$ cat config.mk
export PLATFORM = ihp-sg13g2
export DESIGN_NAME = fp16_recip_seq
export DESIGN_NICKNAME = d
export VERILOG_FILES = /design/src/rtl/fp_pkg.sv /design/src/rtl/fp_restoring_divstep.sv /design/src/rtl/fp16_recip_seq.sv
export SDC_FILE = /design/constraint.sdc
export NUM_CORES = 1
export LEC_CHECK = 0
export BUFFER_PORTS_ARGS = -buffer_cell sg13g2_buf_2
export CELL_PAD_IN_SITES_DETAIL_PLACEMENT = 1
export CELL_PAD_IN_SITES_GLOBAL_PLACEMENT = 2
export CORE_UTILIZATION = 42
export CTS_CLUSTER_DIAMETER = 30
export CTS_CLUSTER_SIZE = 4
export DETAILED_ROUTE_END_ITERATION = 16
export PLACE_DENSITY_LB_ADDON = 0.1
export SLEW_MARGIN = 10
export SYNTH_ARGS = -nofsm -noshare
export SYNTH_HDL_FRONTEND = slang
export SYNTH_SLANG_ARGS = --single-unit
$ cat constraint.sdc
create_clock -name clk -period 4 [get_ports clk]
set_input_delay 0.4 -clock clk [delete_from_list [all_inputs] [get_ports clk]]
set_output_delay 0.4 -clock clk [all_outputs]
set_load 0.1 [all_outputs]
$ cat src/rtl/fp_pkg.sv
`default_nettype none
// +--------------------------------------------------------------------------+
// | Package   : fp_pkg                                                       |
// | Purpose   : Shared FP16 / FP12 field widths, constants, field-extract     |
// |             typedefs, FSM state type and the special-operand mapping      |
// |             used by the sequential reciprocal unit.                       |
// | Revision  : 1.0  initial release                                          |
// +--------------------------------------------------------------------------+
package fp_pkg;

   // Field widths
   localparam int FP16_EXP_W = 5;
   localparam int FP16_MAN_W = 10;
   localparam int FP12_EXP_W = 5;
   localparam int FP12_MAN_W = 6;

   // Both formats share bias and all-ones exponent encoding
   localparam int                   FP_BIAS  = 15;
   localparam logic [FP16_EXP_W-1:0] EXP_ONES = 5'h1F;

   // FP12 constants
   localparam logic [11:0]           FP12_POS_INF       = 12'h7C0;
   localparam logic [11:0]           FP12_NEG_ZERO      = 12'h800;
   localparam logic [FP12_MAN_W-1:0] FP12_CANON_NAN_MAN = 6'b100000;

   // Divider datapath: remainder holds values up to 4.0 with 10 fraction bits,
   // divisor is the 11-bit significand {1, mant}.
   localparam int          REM_W    = 12;
   localparam int          DIV_W    = 11;
   localparam logic [11:0] REM_INIT = 12'h800;   // 2.0

   // Biased result exponent for 2/1.m * 2^(14-e): (2*bias - 1) - e
   localparam logic [6:0] EXP_RECIP_BASE = 7'(2 * FP_BIAS - 1);

   typedef struct packed {
      logic                  sign;
      logic [FP16_EXP_W-1:0] exp;
      logic [FP16_MAN_W-1:0] mant;
   } fp16_t;

   typedef struct packed {
      logic                  sign;
      logic [FP12_EXP_W-1:0] exp;
      logic [FP12_MAN_W-1:0] mant;
   } fp12_t;

   typedef enum logic [1:0] {
      ST_IDLE  = 2'd0,
      ST_DIV   = 2'd1,
      ST_ROUND = 2'd2,
      ST_DONE  = 2'd3
   } state_t;

   // Reciprocal of a zero/subnormal (flushed), infinity or NaN operand.
   // Only meaningful when exp is 0 or all-ones; sign is always kept.
   function automatic fp12_t fp12_special(input fp16_t op);
      fp12_t r;
      r = '0;
      if (op.exp == '0) begin
         r = fp12_t'(FP12_POS_INF);
      end else if (op.mant == '0) begin
         r = fp12_t'(FP12_NEG_ZERO);
      end else begin
         r.exp  = EXP_ONES;
         r.mant = FP12_CANON_NAN_MAN;
      end
      r.sign = op.sign;
      return r;
   endfunction

endpackage
`default_nettype wire

$ cat src/rtl/fp_restoring_divstep.sv
`default_nettype none
// +--------------------------------------------------------------------------+
// | Module    : fp_restoring_divstep                                        |
// | Purpose   : One combinational step of a restoring divider.               |
// |             Produces one quotient bit and the doubled partial remainder. |
// | Ports     : rem      in  12  current partial remainder                   |
// |             divisor  in  11  divisor significand {1, mant}               |
// |             rem_next out 12  remainder for the next step                 |
// |             qbit     out  1  quotient bit for this step                  |
// | Revision  : 1.0  initial release                                          |
// +--------------------------------------------------------------------------+
module fp_restoring_divstep
   import fp_pkg::*;
(
   input  logic [REM_W-1:0] rem,
   input  logic [DIV_W-1:0] divisor,
   output logic [REM_W-1:0] rem_next,
   output logic             qbit
);

   logic [REM_W-1:0] divisor_ext;
   logic [REM_W-1:0] diff;
   logic [REM_W-1:0] kept;

   always_comb begin
      divisor_ext = {1'b0, divisor};
      qbit        = (rem >= divisor_ext);
      diff        = rem - divisor_ext;
      kept        = qbit ? diff : rem;
      // kept < divisor < 2.0, so the doubling never loses a set bit
      rem_next    = kept << 1;
   end

endmodule
`default_nettype wire

$ cat src/rtl/fp16_recip_seq.sv
`default_nettype none
// +--------------------------------------------------------------------------+
// | Module    : fp16_recip_seq                                              |
// | Purpose   : Sequential FP16 -> FP12 reciprocal, round-to-nearest-even,   |
// |             bit-serial restoring division behind valid/ready streams.    |
// | Ports     : clk       in   1  clock, rising edge                         |
// |             rst       in   1  asynchronous active-high reset             |
// |             in_valid  in   1  operand valid                              |
// |             in_ready  out  1  unit can accept an operand                 |
// |             in_data   in  16  FP16 operand {sign, exp, mant}             |
// |             out_valid out  1  result valid                               |
// |             out_ready in   1  consumer accepts result                    |
// |             out_data  out 12  FP12 result {sign, exp, mant}              |
// | Revision  : 1.0  initial release                                          |
// +--------------------------------------------------------------------------+
module fp16_recip_seq
   import fp_pkg::*;
#(
   parameter int QBITS = 8      // 1 integer + 6 fraction + 1 guard
)
(
   input  logic        clk,
   input  logic        rst,
   input  logic        in_valid,
   output logic        in_ready,
   input  logic [15:0] in_data,
   output logic        out_valid,
   input  logic        out_ready,
   output logic [11:0] out_data
);

   localparam int               CNT_W    = (QBITS > 1) ? $clog2(QBITS) : 1;
   localparam logic [CNT_W-1:0] CNT_LAST = CNT_W'(QBITS - 1);

   state_t state;
   state_t state_next;

   // Latched operand
   logic                  op_sign;
   logic [FP16_EXP_W-1:0] op_exp;
   logic [FP16_MAN_W-1:0] op_mant;

   // Divider state. The integer quotient bit is shifted out of the top of
   // quo: it is always 1 for mant != 0 and the mant == 0 case is forced.
   logic [REM_W-1:0] rem;
   logic [DIV_W-1:0] divisor;
   logic [QBITS-2:0] quo;
   logic [CNT_W-1:0] cnt;

   logic [REM_W-1:0] rem_next;
   logic             qbit;

   fp16_t in_op;
   logic  in_special;
   logic  div_last;

   assign in_op      = fp16_t'(in_data);
   assign in_special = (in_op.exp == '0) || (in_op.exp == EXP_ONES);
   assign div_last   = (cnt == CNT_LAST);

   fp_restoring_divstep u_divstep (
      .rem      (rem),
      .divisor  (divisor),
      .rem_next (rem_next),
      .qbit     (qbit)
   );

   // ---------------- FSM ----------------
   always_ff @(posedge clk or posedge rst) begin
      if (rst) begin
         state <= ST_IDLE;
      end else begin
         state <= state_next;
      end
   end

   always_comb begin
      state_next = state;
      in_ready   = 1'b0;
      out_valid  = 1'b0;
      case (state)
         ST_IDLE: begin
            in_ready = 1'b1;
            if (in_valid) begin
               state_next = in_special ? ST_DONE : ST_DIV;
            end
         end
         ST_DIV: begin
            if (div_last) begin
               state_next = ST_ROUND;
            end
         end
         ST_ROUND: begin
            state_next = ST_DONE;
         end
         ST_DONE: begin
            out_valid = 1'b1;
            if (out_ready) begin
               state_next = ST_IDLE;
            end
         end
         default: begin
            state_next = ST_IDLE;
         end
      endcase
   end

   // ---------------- Rounding ----------------
   logic [FP12_MAN_W-1:0] q_mant;
   logic                  guard;
   logic                  sticky;
   logic                  round_up;
   logic [FP12_MAN_W:0]   mant_sum;
   logic [FP12_MAN_W-1:0] mant_fin;
   logic [6:0]            exp_fin;     // two's complement, may go to -1
   logic                  underflow;
   fp12_t                 round_res;

   always_comb begin
      q_mant   = quo[FP12_MAN_W:1];
      guard    = quo[0];
      sticky   = |rem;
      round_up = guard && (sticky || q_mant[0]);
      mant_sum = {1'b0, q_mant} + {{FP12_MAN_W{1'b0}}, round_up};
      if (op_mant == '0) begin
         // Exact power of two: quotient is exactly 2.0, which the 1.x
         // quotient register cannot hold, so the result is forced.
         exp_fin  = EXP_RECIP_BASE + 7'd1 - {2'b00, op_exp};
         mant_fin = '0;
      end else begin
         exp_fin  = EXP_RECIP_BASE - {2'b00, op_exp} + {6'b0, mant_sum[FP12_MAN_W]};
         mant_fin = mant_sum[FP12_MAN_W-1:0];
      end
      // No subnormal outputs: a non-positive exponent flushes to signed zero
      underflow      = exp_fin[6] || (exp_fin == '0);
      round_res.sign = op_sign;
      round_res.exp  = underflow ? '0 : exp_fin[FP12_EXP_W-1:0];
      round_res.mant = underflow ? '0 : mant_fin;
   end

   // ---------------- Datapath ----------------
   always_ff @(posedge clk or posedge rst) begin
      if (rst) begin
         op_sign  <= 1'b0;
         op_exp   <= '0;
         op_mant  <= '0;
         rem      <= '0;
         divisor  <= '0;
         quo      <= '0;
         cnt      <= '0;
         out_data <= '0;
      end else begin
         case (state)
            ST_IDLE: begin
               if (in_valid) begin
                  op_sign <= in_op.sign;
                  op_exp  <= in_op.exp;
                  op_mant <= in_op.mant;
                  rem     <= REM_INIT;
                  divisor <= {1'b1, in_op.mant};
                  quo     <= '0;
                  cnt     <= '0;
                  if (in_special) begin
                     out_data <= fp12_special(in_op);
                  end
               end
            end
            ST_DIV: begin
               rem <= rem_next;
               quo <= {quo[QBITS-3:0], qbit};
               cnt <= cnt + CNT_W'(1);
            end
            ST_ROUND: begin
               out_data <= round_res;
            end
            default: begin
            end
         endcase
      end
   end

endmodule
`default_nettype wire

==> reports/metrics.yaml, run 1 <==
run_status:
  status: "complete, no violations"
timing:
  rsz0062_at_grt: "false"
  slew_headroom_pct: 86.1
  slew_viol_final: 0
  setup_viol: 0
  drv_fanout: 0
  fin_skew_ns: 0.00392
  clock.fmax_mhz: 540
  tns_ns: 0
  min_period_over_period_pct: 46.3
  hold_viol: 0
  setup_slack_ns: 2.15
  worst_pin_slew_ns: 0.350
  period_needed_ns: 1.85
worst_setup_path:
  cp-start-kind: "flip-flop"
  cp_max_fo: 6
  slowest_delay_ns: 0.23
  cp.required_ns: 4.10
  r2r-start: "rem[2]$_DFFE_PP0P_"
  cp_cell_sequence: "nor2b_1, nor4_2, a21o_2, a22oi_1, nor3_2, a21oi_2, o21ai_1, buf_1, a221oi_1, xnor2_1, o21ai_1"
  worst_path_max_delay_cell: "dfrbpq_1"
  critPathKind: "flip-flop to flip-flop"
  worstPathArrival_ns: 1.95
  cp-end-kind: "flip-flop"
  rrSetupSlack_ns: 2.15
  r2r_end: "rem[8]$_DFFE_PP0P_"
  reg2reg_depth: 11
  cp_common_cell: "o21ai_1"
final_layout:
  area_delta_synth_final_pct: 9.58
  fin_util_pct: 47.4
  design_area_um2: 5810
  seqCellArea_um2: 2550
  n_fill_cell: 849
  layout-drive-gt1-share_pct: 12.8
  multi_input_area_um2: 2490
  nets: 400
  antenna_cells: 0
clock_tree:
  cts_setup_buffers: 0
  clk_transition_reported_paths_ns: 0.05
  cts_buffer_depth: 2
  cts_resized: 0
  cts_hold_buf: 0
  cts_root_buf: "buf_4"
  cts_made_buffers: 9
  cts_tree: "built"
  cts_sinks: 52
  htree_levels: 3
  clk_latency_ns: 0.23
route:
  dr.pass1.iters: 4
  vias_per_cell: 6.40
  wl_per_cell_um: 27.1
  drtIter0Drc: 118
  wl_metal3_mm: 4.83
  num_vias: 2444
  final_antenna_net_count: 0
  wirelength_mm: 10.3
  drt-metal2-wl_mm: 5.42
  route.top_layer_used: "Metal4"
  metal4_length_um: 104
  post-route-drc-count: 0
die:
  die_w_um: 147
  io_pins: 34
  die-area_um2: 21700
  taps: 0
  core-area_um2: 12300
  start_util_pct: 43.3
  rows: 29
  die_h_um: 147
worst_hold_path:
  worstHoldStart: "out_data[8]$_DFFE_PP0P_"
  hold_class: "flip-flop to flip-flop"
  hold_depth: 2
  min_to: "out_data[8]$_DFFE_PP0P_"
synth:
  ys_seq_area_share_pct: 48.0
  synth.area.mux_share_pct: 6.50
  synth_xor_area_share_pct: 6.84
  synthCells: 326
  syn_avg_cell_area_um2: 16.3
  synthesis.area_um2: 5300
  synth_simple_gate_area_share_pct: 19.2
  synth_area_leaders: "dfrbpq_1 48%, mux2_1 6.5%, xnor2_1 5.7%"
  yosys.area.top_type_share_pct: 48.0
  synth_ff_type: "dfrbpq_1"
  yosysTopAreaCell: "dfrbpq_1"
  ys_warn_count: 1
  synth_compound_area_share_pct: 14.4
  synth_comb_area_leader: "simple AND/OR/NAND/NOR gates"
  synth_seq_cells: 52
  syn-num-nets: 346
  synth_cell_types: 32
power:
  p_per_area_nw_per_um2: 430
  p_leak_nw: 395
  ir_drop_uv: 4650
  p_total_mw: 2.50
global_route:
  grt_usage_pct: 6.93
  grt_max_degree: 9
  grt_pass1_wl_mm: 17.2
  grt-ovfl-total: 0
  grt_pass1_vias: 2725
  antenna_found_initial: 0
placement:
  gp_congestion: 0.502
  dp_hpwl_mm: 8.14
  pre_cts_ws_ns: 2.15
  io_buffers: 33
  placed_area_um2: 5660
flow_run:
  maxCapViolCount: 0
-- final cells by class --
type / instances / share of cell area [%]
inverter: 33 / 3.09
sequential: 52 / 43.8
clock buffer: 9 / 2.25
multi-input combinational: 231 / 42.8
clock inverter: 4 / 0.375
timing repair buffer: 53 / 7.65
-- logic make-up (layout without fill, tap and decap cells) --
group                  count (synthesis)  in the layout
flip-flops                            52             52
AO/OA/AOI/OAI                         73             73
buffers and inverters                 43             99
XOR/XNOR                              25             25
AND/OR/NAND/NOR                      114            114
multiplexers                          19             19
-- how the worst max path moves through the flow --
stage / from / endpoint / slack (ns) / cells after the start
2_1_floorplan: state[0]$_DFFE_PP0P_ / op_mant[4]$_DFFE_PP0P_ / 2.33 / 5
3_3_place_gp: op_mant[0]$_DFFE_PP0P_ / rem[8]$_DFFE_PP0P_ / 2.22 / 11
3_5_place_dp: rem[2]$_DFFE_PP0P_ / rem[7]$_DFFE_PP0P_ / 2.15 / 11
4_1_cts: op_mant[0]$_DFFE_PP0P_ / rem[8]$_DFFE_PP0P_ / 2.14 / 11
5_1_grt: rem[2]$_DFFE_PP0P_ / rem[9]$_DFFE_PP0P_ / 1.92 / 11
6_report: rem[2]$_DFFE_PP0P_ / rem[8]$_DFFE_PP0P_ / 2.15 / 11
-- cells in the final DEF, fill, tap and decap left out, drive strengths merged, types with 9 or more instances in the layout --
| cell | n |
|---|---|
| a21oi | 22 |
| dfrbpq | 52 |
| nand3 | 18 |
| nand2 | 30 |
| inv | 37 |
| nor4 | 10 |
| mux2 | 19 |
| a221oi | 9 |
| xnor2 | 21 |
| a22oi | 16 |
| nor2 | 20 |
| buf | 62 |
| o21ai | 23 |
-- synthesized netlist by cell type (2+ instances only) --
master and count:
nand2_1 30, mux2_1 19, inv_1 33, nor2b_1 8
a21o_1 2, or2_1 2, a21oi_1 20, nor3_2 2
xor2_1 4, dfrbpq_1 52, nand2b_1 7, o21ai_1 23
a221oi_1 9, buf_4 2, nand3_1 18, nor4_1 9
nand4_1 4, nor2_1 20, buf_1 7, xnor2_1 21
a21oi_2 2, and2_1 3, a22oi_1 16, nor3_1 5
-- layer usage --
metal   vias to the layer above  track usage (%)
Metal1                     1285                -
Metal2                     1135             16.9
Metal3                       24             11.5
Metal4                        0                0
Metal5                        -                0
-- sequential cells by signal (all words and copies together), names as in the netlist --
register	count
divisor	2
cnt	3
state	2
op_mant	9
rem	11
op_exp	5
out_data	12
op_sign	1
quo	7
-- through the flow --
| stage | std cells | hold slack [ns] |
|---|---|---|
| 6_report | 382 | 0.295 |
| 3_3_place_gp | 369 | 0.277 |
| 5_1_grt | 382 | 0.284 |
| 2_1_floorplan | 326 | 0.270 |
| 3_5_place_dp | 369 | 0.286 |
| 4_1_cts | 382 | 0.297 |
-- power by group --
part | internal [mW] | switching [mW]
Clock | 0.0861 | 0.116
Combinational | 0.433 | 0.671
Sequential | 1.03 | 0.166
Total | 1.55 | 0.952
-- worst max-delay path: cells and delay by family (launching register included) --
family / cells / cell delay (ns)
compound gates: 6 / 0.74
simple gates: 3 / 0.44
flops: 1 / 0.23
buf+inv: 1 / 0.17
xor+xnor: 1 / 0.12
(Power assumes the default switching activity.)
==> run 2: changes to the inputs <==
--- a/config.mk
+++ b/config.mk
@@ -5,10 +5,11 @@
 export SDC_FILE = /design/constraint.sdc
 export NUM_CORES = 1
 export LEC_CHECK = 0
+export ABC_AREA = 1
 export BUFFER_PORTS_ARGS = -buffer_cell sg13g2_buf_2
 export CELL_PAD_IN_SITES_DETAIL_PLACEMENT = 1
 export CELL_PAD_IN_SITES_GLOBAL_PLACEMENT = 2
-export CORE_UTILIZATION = 42
+export CORE_UTILIZATION = 37
 export CTS_CLUSTER_DIAMETER = 30
 export CTS_CLUSTER_SIZE = 4
 export DETAILED_ROUTE_END_ITERATION = 16
==> constraint.sdc (replaced) <==
create_clock -name clk -period 1.9 [get_ports clk]
set_input_delay 0.19 -clock clk [delete_from_list [all_inputs] [get_ports clk]]
set_output_delay 0.19 -clock clk [all_outputs]
set_load 0.1 [all_outputs]
==> run 2 against run 1 <==
Clock power increased by 110%. Register-to-register slack got worse by 1.9 ns. Sequential cell count stayed put. Critical path type unchanged. Largest cell class unchanged. Highest routed layer unchanged.
==> reports/metrics.yaml, run 2 <==
run_status:
  status: "complete, no violations"
final_layout:
  seqCellArea_um2: 2550  # unchanged
  multi_input_area_um2: 2320  # -6.9%
  final_cells: 436  # +14%
  antenna_cells: 0  # unchanged
  nets: 454  # +14%
  n_fill_cell: 1047  # +23%
  max_flop_register: "out_data"
  largest_reg_flops: 12  # unchanged
  largest_registers: "out_data: 12 flops, rem: 11 flops, op_mant: 9 flops"
  fin_util_pct: 41.9  # -5.5 points
  final_cell_mix: "81 x nand2_1, 59 x inv_1, 52 x dfrbpq_1, 36 x buf_2, 32 x nand3_1"
  final_common_cell: "nand2_1"
  area_delta_synth_final_pct: 11.0
  layout-drive-gt1-share_pct: 15.1  # +2.3 points
synth:
  synth_area_leaders: "dfrbpq_1 49%, nand2_1 11%, inv_1 5.7%"
  yosysMostFrequentCell: "nand2_1"
  syn_avg_cell_area_um2: 14.1  # -13%
  synthCells: 371  # +14%
  synthesis.area_um2: 5240  # -1.2%
  ys_seq_area_share_pct: 48.6  # +0.60 points
  synthTopCellsByCount: "81 x nand2_1, 55 x inv_1, 52 x dfrbpq_1"
  synth_cell_types: 27  # -16%
  syn-num-nets: 391  # +13%
  yosys.area.top_type_share_pct: 48.6  # +0.60 points
  ys_warn_count: 1  # unchanged
  synth_seq_cells: 52  # unchanged
  synth_ff_type: "dfrbpq_1"
  yosysTopAreaCell: "dfrbpq_1"
power:
  p_leak_nw: 483  # +22%
  p_per_area_nw_per_um2: 819  # +90%
  clockPowerShare_pct: 9.0  # +0.9 points
  swShare_pct: 37.9  # -0.19 points
  ir_drop_uv: 6850  # +47%
  p_total_mw: 4.76  # +91%
  power_frac_comb_pct: 42.0  # -2.2 points
  internal_power_mw: 2.96  # +91%
  p_seq_share_pct: 49.0  # +1.3 points
  p_switching_mw: 1.81  # +90%
clock_tree:
  htree_levels: 3  # unchanged
  cts_setup_buffers: 0  # unchanged
  cts_root_buf: "buf_4"
  clk_latency_ns: 0.23  # about the same
  cts_buffer_depth: 2  # unchanged
  cts_made_buffers: 9  # unchanged
  cts_tree: "built"
  clk_transition_reported_paths_ns: 0.05  # about the same
  cts_sinks: 52  # unchanged
  cts_hold_buf: 0  # unchanged
  cts_resized: 0  # unchanged
die:
  taps: 0  # unchanged
  start_util_pct: 37.7  # -5.6 points
  io_pins: 34  # unchanged
  rows: 31  # +6.9%
  core-area_um2: 13900  # +13%
  die-area_um2: 23700  # +9.2%
  die_w_um: 154  # +4.5%
  die_h_um: 154  # +4.5%
worst_setup_path:
  worstPathArrival_ns: 1.82  # -0.13 ns
  cp_max_fo: 8  # +2
  cp-start-kind: "flip-flop"
  rrSetupSlack_ns: 0.20  # -1.95 ns
  cp_common_cell: "nand3_1"
  cp.required_ns: 2.01  # -2.09 ns
  crit_end: "rem[2]$_DFFE_PP0P_"
  reg2reg_depth: 15  # +4
  slowest_delay_ns: 0.22  # about the same
  cp-end-kind: "flip-flop"
  cp_cell_sequence: "xnor2_1, nor2b_2, nor2b_2, nand2_2, nand3_1, nand2_1, nand3_1, nand2_1, nand3_1, nand2_2, nand2_2, buf_1, nand3_1, nand3_1, nand2_1"
  critPathKind: "flip-flop to flip-flop"
  worst_path_max_delay_cell: "dfrbpq_1"
  r2r-start: "op_mant[2]$_DFFE_PP0P_"
  crit_start: "op_mant[2]$_DFFE_PP0P_"
  r2r_end: "rem[2]$_DFFE_PP0P_"
global_route:
  grt-ovfl-total: 0  # unchanged
  grt_pass1_vias: 2736  # +0.40%
  grt_usage_pct: 6.33  # -0.60 points
  grt_pass1_wl_mm: 17.2  # -0.12%
  antenna_found_initial: 0  # unchanged
  grt_max_degree: 9  # unchanged
route:
  final_antenna_net_count: 0  # unchanged
  wl_per_cell_um: 24.4  # -10%
  num_vias: 2477  # +1.4%
  drtIter0Drc: 106  # -10%
  wl_metal3_mm: 4.92  # +1.9%
  metal4_length_um: 57  # -45%
  wirelength_mm: 10.6  # +2.8%
  dr.pass1.iters: 4  # unchanged
  post-route-drc-count: 0  # unchanged
  vias_per_cell: 5.68  # -11%
  drt-metal2-wl_mm: 5.66  # +4.4%
timing:
  clock.fmax_mhz: 588  # +8.8%
  slew_viol_final: 0  # unchanged
  min_period_over_period_pct: 89.6  # +43 points
  worst_pin_slew_ns: 0.236  # -0.114 ns
  tns_ns: 0  # unchanged
  hold_viol: 0  # unchanged
  fin_skew_ns: 0.00637  # +0.00245 ns
  drv_fanout: 0  # unchanged
  rsz0062_at_grt: "false"
  slew_headroom_pct: 90.6  # +4.5 points
  hold_ws_ns: 0.139  # -0.156 ns
  setup_viol: 0  # unchanged
  period_needed_ns: 1.70  # -0.150 ns
worst_hold_path:
  hold_class: "primary input to flip-flop"
placement:
  io_buffers: 33  # unchanged
  dp_cells: 420  # +14%
  dp_hpwl_mm: 8.52  # +4.7%
  gp_congestion: 0.498  # -0.92%
flow_run:
  maxCapViolCount: 0  # unchanged
run 2: changes by cell type after synthesis, moves of 6 or more:
| cell | before | now |
|---|---|---|
| a221oi_1 | 9 | 0 |
| a22oi_1 | 16 | 6 |
| inv_1 | 33 | 55 |
| mux2_1 | 19 | 4 |
| nand2_1 | 30 | 81 |
| nand2_2 | 0 | 9 |
| nand3_1 | 18 | 32 |
| nor2_1 | 20 | 31 |
| nor2b_1 | 8 | 2 |
| xnor2_1 | 21 | 11 |
run 2: power by group through the flow:
stage	Combinational, mW	Clock [mW]	Sequential [mW]
after floorplan	1.29	0	2.58
after global placement	1.99	0	2.35
after detailed placement	2.02	0	2.36
after CTS	2.03	0.452	2.34
after global routing	2.25	0.495	2.38
final	2.00	0.429	2.33
run 2: cells by family after synthesis:
group,count (synthesis),share of synthesized area (%)
DFF,52,48.6
xor gates and xnor gates,14,3.88
AOI/OAI and AO/OA,56,10.1
muxes,5,1.77
and+or+nand+nor,181,28.4
buffers and inverters,63,7.17
run 2: critical path: cells and delay by family (launching register included):
kind,cells,cell delay [ns]
xor+xnor,1,0.14
buf+inv,1,0.16
flops,1,0.22
simple gates,13,1.08
run 2: worst min-delay path by stage:
stage          slack, ns                       to  depth (start not counted)                     from
4_1_cts             0.13   op_mant[0]$_DFFE_PP0P_                          3               in_data[0]
3_5_place_dp        0.29  out_data[5]$_DFFE_PP0P_                          2  out_data[5]$_DFFE_PP0P_
3_3_place_gp        0.28       cnt[2]$_DFFE_PP0P_                          1       cnt[2]$_DFFE_PP0P_
5_1_grt             0.12   op_mant[0]$_DFFE_PP0P_                          3               in_data[0]
2_1_floorplan       0.26       cnt[2]$_DFFE_PP0P_                          1       cnt[2]$_DFFE_PP0P_
6_report            0.14   op_mant[0]$_DFFE_PP0P_                          3               in_data[0]
run 2: area by class of cell:
type / count / share of cell area, %
Clock inverter: 4 / 0.374
Inverter: 57 / 5.40
Clock buffer: 9 / 2.25
Timing Repair Buffer: 58 / 8.36
Multi-Input combinational cell: 256 / 39.8
Sequential cell: 52 / 43.8
run 2: metal layers:
layer | vias up | share of wire (%) | global-route usage [%]
Metal2 | 1108 | 53 | 15.6
Metal1 | 1355 | - | -
Metal4 | 0 | 0.54 | 0
Metal3 | 14 | 46 | 10.3
Metal5 | - | 0 | 0
run 2: stage by stage:
step                setup slack, ns  cell area [um2]
floorplan                     0.232             5240
global placement              0.251             5640
detailed placement            0.192             5640
CTS                           0.162             5790
global route                 0.0102             5820
finish                        0.198             5820
==> run 3: changes to the inputs <==
--- a/config.mk
+++ b/config.mk
@@ -7,13 +7,10 @@
 export LEC_CHECK = 0
 export ABC_AREA = 1
 export BUFFER_PORTS_ARGS = -buffer_cell sg13g2_buf_2
-export CELL_PAD_IN_SITES_DETAIL_PLACEMENT = 1
-export CELL_PAD_IN_SITES_GLOBAL_PLACEMENT = 2
-export CORE_UTILIZATION = 37
+export CORE_UTILIZATION = 42
 export CTS_CLUSTER_DIAMETER = 30
 export CTS_CLUSTER_SIZE = 4
 export DETAILED_ROUTE_END_ITERATION = 16
-export PLACE_DENSITY_LB_ADDON = 0.1
 export SLEW_MARGIN = 10
 export SYNTH_ARGS = -nofsm -noshare
 export SYNTH_HDL_FRONTEND = slang
==> run 3 against run 2 <==
Worst setup slack improved by 0.016 ns. Sequential cell count unchanged. Non-clock buffer count increased by 3. Via count increased by 0.81%. Wire length decreased by 15%. Register-to-register slack improved by 0.02 ns. Sequential share of layout area decreased by 0.14 points. Cell count increased by 0.69%.
==> reports/metrics.yaml, run 3 (synthesis results as in run 2) <==
placement:
  dp_hpwl_mm: 7.25  # -15%
  placed_area_um2: 5660  # +0.32%
  gp_congestion: 0.530  # +6.4%
  io_buffers: 33  # unchanged
  pre_cts_ws_ns: 0.187  # -0.00514 ns
route:
  drt-metal2-wl_mm: 4.87  # -14%
  wl_metal3_mm: 4.00  # -19%
  dr.pass1.iters: 4  # unchanged
  post-route-drc-count: 0  # unchanged
  wirelength_mm: 9.00  # -15%
  num_vias: 2497  # +0.81%
  drtIter0Drc: 112  # +5.7%
  wl_per_cell_um: 20.5  # -16%
  metal4_length_um: 130  # +130%
  final_antenna_net_count: 0  # unchanged
  vias_per_cell: 5.69  # +0.12%
  route.top_layer_used: "Metal4"
worst_hold_path:
  min_to: "op_mant[7]$_DFFE_PP0P_"
  hold_class: "primary input to flip-flop"
  hold_depth: 3  # unchanged
  worstHoldStart: "in_data[7]"
timing:
  drv_fanout: 0  # unchanged
  worst_pin_slew_ns: 0.237  # +0.00142 ns
  clock.fmax_mhz: 593  # +0.97%
  setup_viol: 0  # unchanged
  slew_headroom_pct: 90.5  # about the same
  slew_viol_final: 0  # unchanged
  tns_ns: 0  # unchanged
  fin_skew_ns: 0.00382  # -0.00255 ns
  setup_slack_ns: 0.214  # +0.0164 ns
  period_needed_ns: 1.69  # -0.0164 ns
  min_period_over_period_pct: 88.7  # -0.86 points
  hold_viol: 0  # unchanged
  rsz0062_at_grt: "false"
global_route:
  antenna_found_initial: 0  # unchanged
  grt-ovfl-total: 0  # unchanged
  grt_pass1_vias: 2593  # -5.2%
  grt_max_degree: 9  # unchanged
  grt_pass1_wl_mm: 15.0  # -12%
  grt_usage_pct: 6.04  # -0.29 points
final_layout:
  design_area_um2: 5830  # +0.31%
  final_cell_mix: "81 x nand2_1, 59 x inv_1, 52 x dfrbpq_1, 34 x buf_2, 32 x nand3_1"
  max_flop_register: "out_data"
  largest_reg_flops: 12  # unchanged
  largest_registers: "out_data: 12 flops, rem: 11 flops, op_mant: 9 flops"
  final_common_cell: "nand2_1"
  area_delta_synth_final_pct: 11.4
  nets: 457  # +0.66%
  antenna_cells: 0  # unchanged
  layout-drive-gt1-share_pct: 14.6  # -0.56 points
power:
  ir_drop_uv: 12700  # +85%
  p_leak_nw: 416  # -14%
  p_per_area_nw_per_um2: 804  # -1.8%
worst_setup_path:
  cp_max_fo: 5  # -3
  critPathKind: "flip-flop to flip-flop"
  worstPathArrival_ns: 1.79  # -0.03 ns
  r2r_end: "out_data[2]$_DFFE_PP0P_"
  cp.required_ns: 2.00  # about the same
  cp-end-kind: "flip-flop"
  reg2reg_depth: 15  # unchanged
  cp-start-kind: "flip-flop"
  rrSetupSlack_ns: 0.21  # +0.02 ns
  r2r-start: "quo[0]$_DFFE_PP0P_"
die:
  core-area_um2: 12200  # -12%
  rows: 29  # -6.5%
  die_h_um: 147  # -4.7%
  start_util_pct: 42.9  # +5.2 points
  die_w_um: 147  # -4.7%
  die-area_um2: 21500  # -9.3%
  io_pins: 34  # unchanged
  taps: 0  # unchanged
flow_run:
  maxCapViolCount: 0  # unchanged
clock_tree:
  htree_levels: 3  # unchanged
  cts_tree: "built"
  cts_buffer_depth: 2  # unchanged
  clk_transition_reported_paths_ns: 0.05  # about the same
  clk_latency_ns: 0.23  # about the same
  cts_made_buffers: 9  # unchanged
  cts_root_buf: "buf_4"
  cts_hold_buf: 0  # unchanged
  cts_sinks: 52  # unchanged
run_status:
  status: "complete, no violations"
==> run 3: cell types whose count changed in the layout (fill, tap and decap cells not counted), sizes merged <==
cell	previous run	this run
buf	67	70
==> run 3: power by group <==
| part | switching (mW) | internal (mW) |
|---|---|---|
| logic | 1.28 | 0.668 |
| registers | 0.220 | 2.11 |
| clock network | 0.235 | 0.181 |
==> run 3: final cells by class <==
class	count	area, um2
Clock buffer	9	131
Clock inverter	4	21.8
Fill cell	775	6370
Inverter	57	314
Multi-Input combinational cell	256	2320
Sequential cell	52	2550
Timing Repair Buffer	61	504
==> run 3: layer usage <==
layer	track usage, %	vias to the layer above
Metal3	9.65	21
Metal5	0	-
Metal1	-	1365
Metal2	15.2	1111
Metal4	0	0
==> run 3: how the worst max path moves through the flow <==
stage                                      start                      end  cells after the start
after floorplan             state[1]$_DFFE_PP0P_       rem[1]$_DFFE_PP0P_                      8
after global placement    op_mant[1]$_DFFE_PP0P_  out_data[4]$_DFFE_PP0P_                     12
after detailed placement  op_mant[2]$_DFFE_PP0P_  out_data[2]$_DFFE_PP0P_                     12
after CTS                 op_mant[2]$_DFFE_PP0P_  out_data[2]$_DFFE_PP0P_                     12
after global routing      op_mant[2]$_DFFE_PP0P_       rem[9]$_DFFE_PP0P_                     16
final                         quo[0]$_DFFE_PP0P_  out_data[2]$_DFFE_PP0P_                     15
==> run 3: per-stage QoR <==
step | hold WS [ns] | instances | power, mW | utilization [%]
3_3_place_gp | 0.282 | 423 | 4.28 | 46.3
3_5_place_dp | 0.289 | 423 | 4.31 | 46.3
5_1_grt | 0.114 | 439 | 5.03 | 47.8
2_1_floorplan | 0.265 | 371 | 3.87 | -
4_1_cts | 0.123 | 436 | 4.73 | 47.6
6_report | 0.140 | 439 | 4.69 | 47.8
==> run 3: worst max-delay path, cell delays in order, from the launching register on <==
cell	delay, ns
dfrbpq_1	0.22
nand2_2	0.08
nor2_2	0.07
nand2_2	0.07
nor2_1	0.10
nand2_2	0.08
o21ai_1	0.19
nand2_2	0.10
nand3_1	0.08
nor2_2	0.06
nor2_2	0.06
nand2b_1	0.08
nand2_2	0.06
nor2b_2	0.11
nand3_1	0.12
o21ai_1	0.06
==> run 3: timing repair <==
action                                  CTS  global route
endpoints found under the setup margin    0             3
setup buffers                             0             3
gates resized for setup                   0             0
